File: config.mk
export PLATFORM = asap7
export DESIGN_NAME = app_mult_err_monitor
export DESIGN_NICKNAME = d
export VERILOG_FILES = /design/src/rtl/app_mult_err_monitor.sv
export SDC_FILE = /design/constraint.sdc
export NUM_CORES = 1
export LEC_CHECK = 0
export BUFFER_PORTS_ARGS = -buffer_cell BUFx2_ASAP7_75t_R
export CAP_MARGIN = 30
export CORE_MARGIN = 1
export CORE_UTILIZATION = 54
export CORNER = WC
export DETAILED_ROUTE_END_ITERATION = 8
export PLACE_DENSITY = 0.8
export RECOVER_POWER = 100
export SETUP_SLACK_MARGIN = 40.0
export SYNTH_ARGS = -nofsm -noshare
export SYNTH_HDL_FRONTEND = slang
export SYNTH_SLANG_ARGS = --single-unit
File: constraint.sdc
# times in ps, capacitances in fF
create_clock -name sys_clk -period 1200 [get_ports sys_clk]
set_clock_uncertainty 5 [all_clocks]
set_input_delay 120 -clock sys_clk [delete_from_list [all_inputs] [get_ports sys_clk]]
set_output_delay 120 -clock sys_clk [all_outputs]
set_load 2 [all_outputs]
File: src/rtl/app_mult_err_monitor.sv
// -----------------------------------------------------------------------------
// app_mult_err_monitor
//
// Result-side accuracy monitor for an approximate signed multiplier. It snoops
// the multiplier's en/A/B request bus, waits LAT cycles, samples the
// multiplier's sum and compares it to the exact signed product A*B. Error
// statistics are accumulated in saturating counters.
//
// Ports
//   sys_clk      in   clock, rising edge
//   sys_rst      in   synchronous active-high reset
//   en           in   multiplier enable; a request starts on its 0->1 edge
//   A, B         in   signed operands (same nets as the multiplier's)
//   sum          in   signed approximate product from the multiplier
//   clr          in   synchronous statistics clear
//   done         out  one-cycle pulse after a sample is folded in
//   last_err     out  signed error sum - A*B of the latest sample
//   sample_cnt   out  completed samples
//   err_cnt      out  samples with nonzero error
//   abort_cnt    out  requests dropped because en fell before sampling
//   abs_err_sum  out  sum of |err|
//   max_abs_err  out  largest |err| seen
// -----------------------------------------------------------------------------
module app_mult_err_monitor #(
   parameter int WIDTH1 = 8,
   parameter int WIDTH2 = 8,
   parameter int LAT    = 3,
   parameter int ACC_W  = 32
) (
   input  logic                     sys_clk,
   input  logic                     sys_rst,
   input  logic                     en,
   input  logic [WIDTH1-1:0]        A,
   input  logic [WIDTH2-1:0]        B,
   input  logic [WIDTH1+WIDTH2-1:0] sum,
   input  logic                     clr,
   output logic                     done,
   output logic [WIDTH1+WIDTH2:0]   last_err,
   output logic [ACC_W-1:0]         sample_cnt,
   output logic [ACC_W-1:0]         err_cnt,
   output logic [ACC_W-1:0]         abort_cnt,
   output logic [ACC_W-1:0]         abs_err_sum,
   output logic [WIDTH1+WIDTH2:0]   max_abs_err
);

   localparam int PW = WIDTH1 + WIDTH2;           // product width
   localparam int EW = PW + 1;                    // error width
   localparam int CW = $clog2(LAT + 1);           // wait counter width
   localparam int SW = ((ACC_W > EW) ? ACC_W : EW) + 1;  // overflow-safe adder

   typedef enum logic [1:0] {S_IDLE, S_WAIT, S_UPDATE} state_t;

   state_t                  state_q, state_d;
   logic                    en_d;
   logic                    en_blk;   // en was high during reset; wait for a fall
   logic [CW-1:0]           cnt_q;
   logic signed [WIDTH1-1:0] a_q;
   logic signed [WIDTH2-1:0] b_q;
   logic signed [EW-1:0]    err_q;

   logic                    rise;
   logic                    abort_evt;
   logic                    capture;
   logic                    upd;
   logic signed [PW-1:0]    prod_c;
   logic signed [EW-1:0]    err_c;
   logic [EW-1:0]           abs_c;
   logic [SW-1:0]           asum_wide;
   logic [ACC_W-1:0]        asum_next;

   assign rise      = en & ~en_d & ~en_blk;
   assign abort_evt = (state_q == S_WAIT) & ~en;
   assign capture   = (state_q == S_WAIT) & en & (cnt_q == CW'(1));
   assign upd       = (state_q == S_UPDATE);

   // Both operands sign-extended to full product width, so even
   // -2^(W1-1) * -2^(W2-1) is exact.
   assign prod_c = $signed({{WIDTH2{a_q[WIDTH1-1]}}, a_q}) *
                   $signed({{WIDTH1{b_q[WIDTH2-1]}}, b_q});
   assign err_c  = $signed({sum[PW-1], sum}) - $signed({prod_c[PW-1], prod_c});
   assign abs_c  = err_q[EW-1] ? (~err_q + EW'(1)) : err_q;

   assign asum_wide = SW'(abs_err_sum) + SW'(abs_c);
   assign asum_next = (asum_wide > SW'({ACC_W{1'b1}})) ? {ACC_W{1'b1}}
                                                      : asum_wide[ACC_W-1:0];

   function automatic logic [ACC_W-1:0] sat_inc(input logic [ACC_W-1:0] v);
      return (&v) ? v : v + ACC_W'(1);
   endfunction

   // NOTE: sequential state is written with <= so every register samples the
   // pre-edge values; blocking assignments here would create order races.
   always_ff @(posedge sys_clk) begin
      if (sys_rst) state_q <= S_IDLE;
      else         state_q <= state_d;
   end

   // NOTE: state_d gets its default before the case, so no path leaves it
   // unassigned and no latch is inferred.
   always_comb begin
      state_d = state_q;
      case (state_q)
         S_IDLE:   if (rise) state_d = S_WAIT;
         S_WAIT: begin
            if (!en)         state_d = S_IDLE;
            else if (capture) state_d = S_UPDATE;
         end
         S_UPDATE: state_d = S_IDLE;
         default:  state_d = S_IDLE;
      endcase
      if (clr) state_d = S_IDLE;
   end

   // NOTE: operand and error holding registers carry no reset; they are only
   // read after being loaded by an accepted request.
   always_ff @(posedge sys_clk) begin
      if (state_q == S_IDLE && rise) begin
         a_q <= $signed(A);
         b_q <= $signed(B);
      end
      if (capture) err_q <= err_c;
   end

   always_ff @(posedge sys_clk) begin
      if (sys_rst) begin
         en_d        <= 1'b0;
         en_blk      <= en;
         cnt_q       <= '0;
         done        <= 1'b0;
         last_err    <= '0;
         sample_cnt  <= '0;
         err_cnt     <= '0;
         abort_cnt   <= '0;
         abs_err_sum <= '0;
         max_abs_err <= '0;
      end else begin
         en_d <= en;
         if (!en) en_blk <= 1'b0;
         if (clr) begin
            done        <= 1'b0;
            last_err    <= '0;
            sample_cnt  <= '0;
            err_cnt     <= '0;
            abort_cnt   <= '0;
            abs_err_sum <= '0;
            max_abs_err <= '0;
         end else begin
            done <= upd;
            if (state_q == S_IDLE && rise) cnt_q <= CW'(LAT);
            else if (state_q == S_WAIT && en) cnt_q <= cnt_q - CW'(1);
            if (abort_evt) abort_cnt <= sat_inc(abort_cnt);
            if (upd) begin
               last_err    <= err_q;
               sample_cnt  <= sat_inc(sample_cnt);
               if (err_q != '0) err_cnt <= sat_inc(err_cnt);
               abs_err_sum <= asum_next;
               if (abs_c > max_abs_err) max_abs_err <= abs_c;
            end
         end
      end
   end

endmodule

==> results by group <==
Detailed routing
  – Final wirelength: 3820 µm
  – DRT antenna net count: 0
  – Vias per inst: roughly 7
  – Drt drc: 0
  – Drt wl/cell: roughly 1.9 µm
  – DR vias: between 10k and 15k
  – Initial DRC Count: roughly 260
  – DRT Pass-1 Iters: 4

Worst setup path
  – WP data required: 1319 ps
  – Critical setup path kind: register to register
  – CP endpoint kind: register
  – CP arrival: 1320 ps
  – Crit Path Max Fanout: 10
  – R2R Setup Slk: -1 ps
  – Worst Setup Start Kind: register

Logic synthesis
  – Post-synthesis simple-gate area fraction: 27.2%
  – Top cells by area, synth: DFFHQNx1 30%, XNOR2x2 8.0%, FAx1 6.8%, INVx1 6.4%, OR3x1 5.0%
  – Leading area contributor after synthesis: DFFHQNx1
  – Syn Nets: roughly 1.7k
  – Synth unique cells: 41
  – Seq/Total Area, Yosys: around 30%
  – Largest family of logic cells by synthesized area: simple AND/OR/NAND/NOR gates
  – Top FF cell, synth: DFFHQNx1
  – Synth warnings: 1
  – Synthesized area: about 200 µm²
  – Post-synthesis cell count: about 1.6k
  – Syn avg cell area: 0.121 µm²
  – Adder-Cell Fraction of Synth Area: a little under 9%
  – Number of synthesized register bits: between 200 and 250
  – XOR/XNOR share of the synthesized area: 10.2%
  – Post-synthesis compound-gate area fraction: 12.9%
  – Most common cell in the netlist: INVx1
  – Post-synthesis async set-or-reset flop share: 0%
  – Share of the synthesized area in the top cell type: 30.0%
  – Post-synth top cells: 287 x INVx1, 202 x DFFHQNx1, 112 x OR3x1

STA
  – Slew margin rel.: between 20% and 30%
  – Hold slack: 24.8 ps
  – Final hold violations: 0
  – Worst Tran Pin Value: about 240 ps
  – Fin crit period: between 1000 and 1500 ps
  – Setup Viol. Count Final: 1
  – Period utilization: 100%
  – Max Slew Vio Count: 0
  – Fmax: between 0.8 and 0.9 GHz
  – Unrepaired setup endpoints after global routing: yes
  – Setup WS post-layout: -1.25 ps

Floorplan
  – Rows: 70
  – Core ar.: roughly 360 µm²
  – DIE AREA: 444 µm²
  – Die extent in y: 21.1 µm
  – Boundary Pins: 199
  – Die Span X: 21.1 µm
  – Initial Util: 54.7%

Place
  – DPL Wire Length: between 2000 and 3000 µm
  – IO buf count: ~200
  – GP Congestion: 0.563
  – Pre-CTS setup slack: -40.1 ps

Cells and area
  – Layout cell share with drive strength beyond 1: between 30% and 40%
  – N_diodes: 0
  – Layout Nets: ~1.9k
  – Post-layout util: 60.7%
  – Area growth from synthesis to layout: 11.0%

CTS
  – Clk root buf: BUFx4
  – Clock Path Buffers: 3
  – Clock transition at path regs: around 24 ps
  – Clock Latency Late Sink: approximately 150 ps
  – CTS Sinks: 202
  – TritonCTS clock tree: built
  – CTS Buf Count: 27
  – H-tree level count: 1

Global route
  – Vias in the first global route: ~13k
  – First-pass GRT wire length: around 6100 µm
  – Grt ovf: 0
  – Largest net degree at the start of global routing: 115
  – All-Layer GR Usage: 10.3%

Power
  – Pwr dens: about 4000 nW/µm²
  – VDD IR-drop max: 3.36 mV
  – Leakage Power: roughly 2900 nW

Hold path
  – Min-Delay Path Class: input port to register

Status
  – Status: complete, but fails checks
  – Violated checks: setup timing

Flow run
  – Max-cap violations: 0
worst max-delay path, cell delays in order (launching register included):
cell and delay, ps:
DFFHQNx1 86, BUFx6f 42, OR2x2 42, FAx1 88, FAx1 94, BUFx3 41
XNOR2x2 48, FAx1 68, INVx1 33, FAx1 68, BUFx3 39, MAJx2 45
MAJx2 45, MAJx2 44, MAJx2 46, MAJx2 45, MAJx2 47, MAJx2 45
MAJx2 46, MAJx2 44, MAJx2 44, XNOR2x2 43, OA21x2 29
cell usage in the layout (no fill, tap or decap), drive strengths merged, types with 6 or more instances in the layout:
cell type and n:
BUF 306, INV 290, DFFHQN 202, OR3 112
NAND2 109, XNOR2 104, AND3 96, OR2 84
FA 65, NOR2 64, AND2 53, AO21 46
OR4 43, OAI21 40, OA211 40, OA21 38
MAJ 33, XOR2 21, AOI21 20, OR5 11
AND4 8, AO22 7, AO31 6
power by group:
group,switching [mW],leakage [nW],internal [mW]
clock network,0.0585,122,0.0796
registers,0.0134,529,0.170
logic,0.241,2230,0.308
total,0.312,2880,0.558
layer usage:
metal	part of all wire, %	GRT usage, %	routed length, µm	vias to the layer above
M1	-	-	-	5433
M3	50	21.4	1900	739
M6	0	0.0144	0	2
M7	0.10	0.193	4	-
M2	37	23.4	1400	7500
M4	11	2.80	417	135
M5	2.6	2.01	98	2
stage by stage:
stage | power, mW | area [µm²] | TNS (ps) | instances
6_report | 0.873 | 218 | -1.25 | 1968
5_1_grt | 0.906 | 218 | -57.6 | 1968
4_1_cts | 0.875 | 218 | 0 | 1962
3_5_place_dp | 0.730 | 210 | -52.7 | 1897
3_3_place_gp | 0.723 | 210 | -25.9 | 1897
2_1_floorplan | 0.677 | 197 | -2.78 | 1629
final timing paths:
check,startpoint,endpoint,depth (start not counted)
max,a_q[4]$_DFFE_PP_,err_q[16]$_DFFE_PP_,22
min,B[7],b_q[7]$_DFFE_PP_,3
max reg2reg,a_q[4]$_DFFE_PP_,err_q[16]$_DFFE_PP_,22
min reg2reg,err_cnt[31]$_SDFFE_PP0P_,err_cnt[31]$_SDFFE_PP0P_,1
final cells by class:
cell class                 count  area, µm²
fill                        1864        141
multi-input combinational   1030        116
sequential                   202       58.9
timing repair buffer         263       19.4
inverter                     287       12.6
clock buffer                  43       6.52
tap                          140       4.08
clock inverter                 3      0.219
state kept, by name, indices dropped and copies added, names as in the netlist:
register and count:
a_q 8, abort_cnt 32, abs_err_sum 32, b_q 8, cnt_q 2, done 1, en_blk 1, en_d 1
err_cnt 32, err_q 17, last_err 17, max_abs_err 17, sample_cnt 32, state_q 2
what timing repair did:
action                                  4_1_cts  5_1_grt
endpoints found under the setup margin        2        3
gates cloned                                  0        0
gates resized for setup                       3        0
hold buffers                                 10        2
setup buffers                                 9        4
hold endpoints to repair                     10        2
pin swaps                                    10        8
cells by family after synthesis:
group,count (synthesis)
simple gates,589
buf+inv,397
compound gates,218
flops,202
xor+xnor,125
fa+ha+maj,98
No activity file was read; power rests on OpenSTA's default activity.
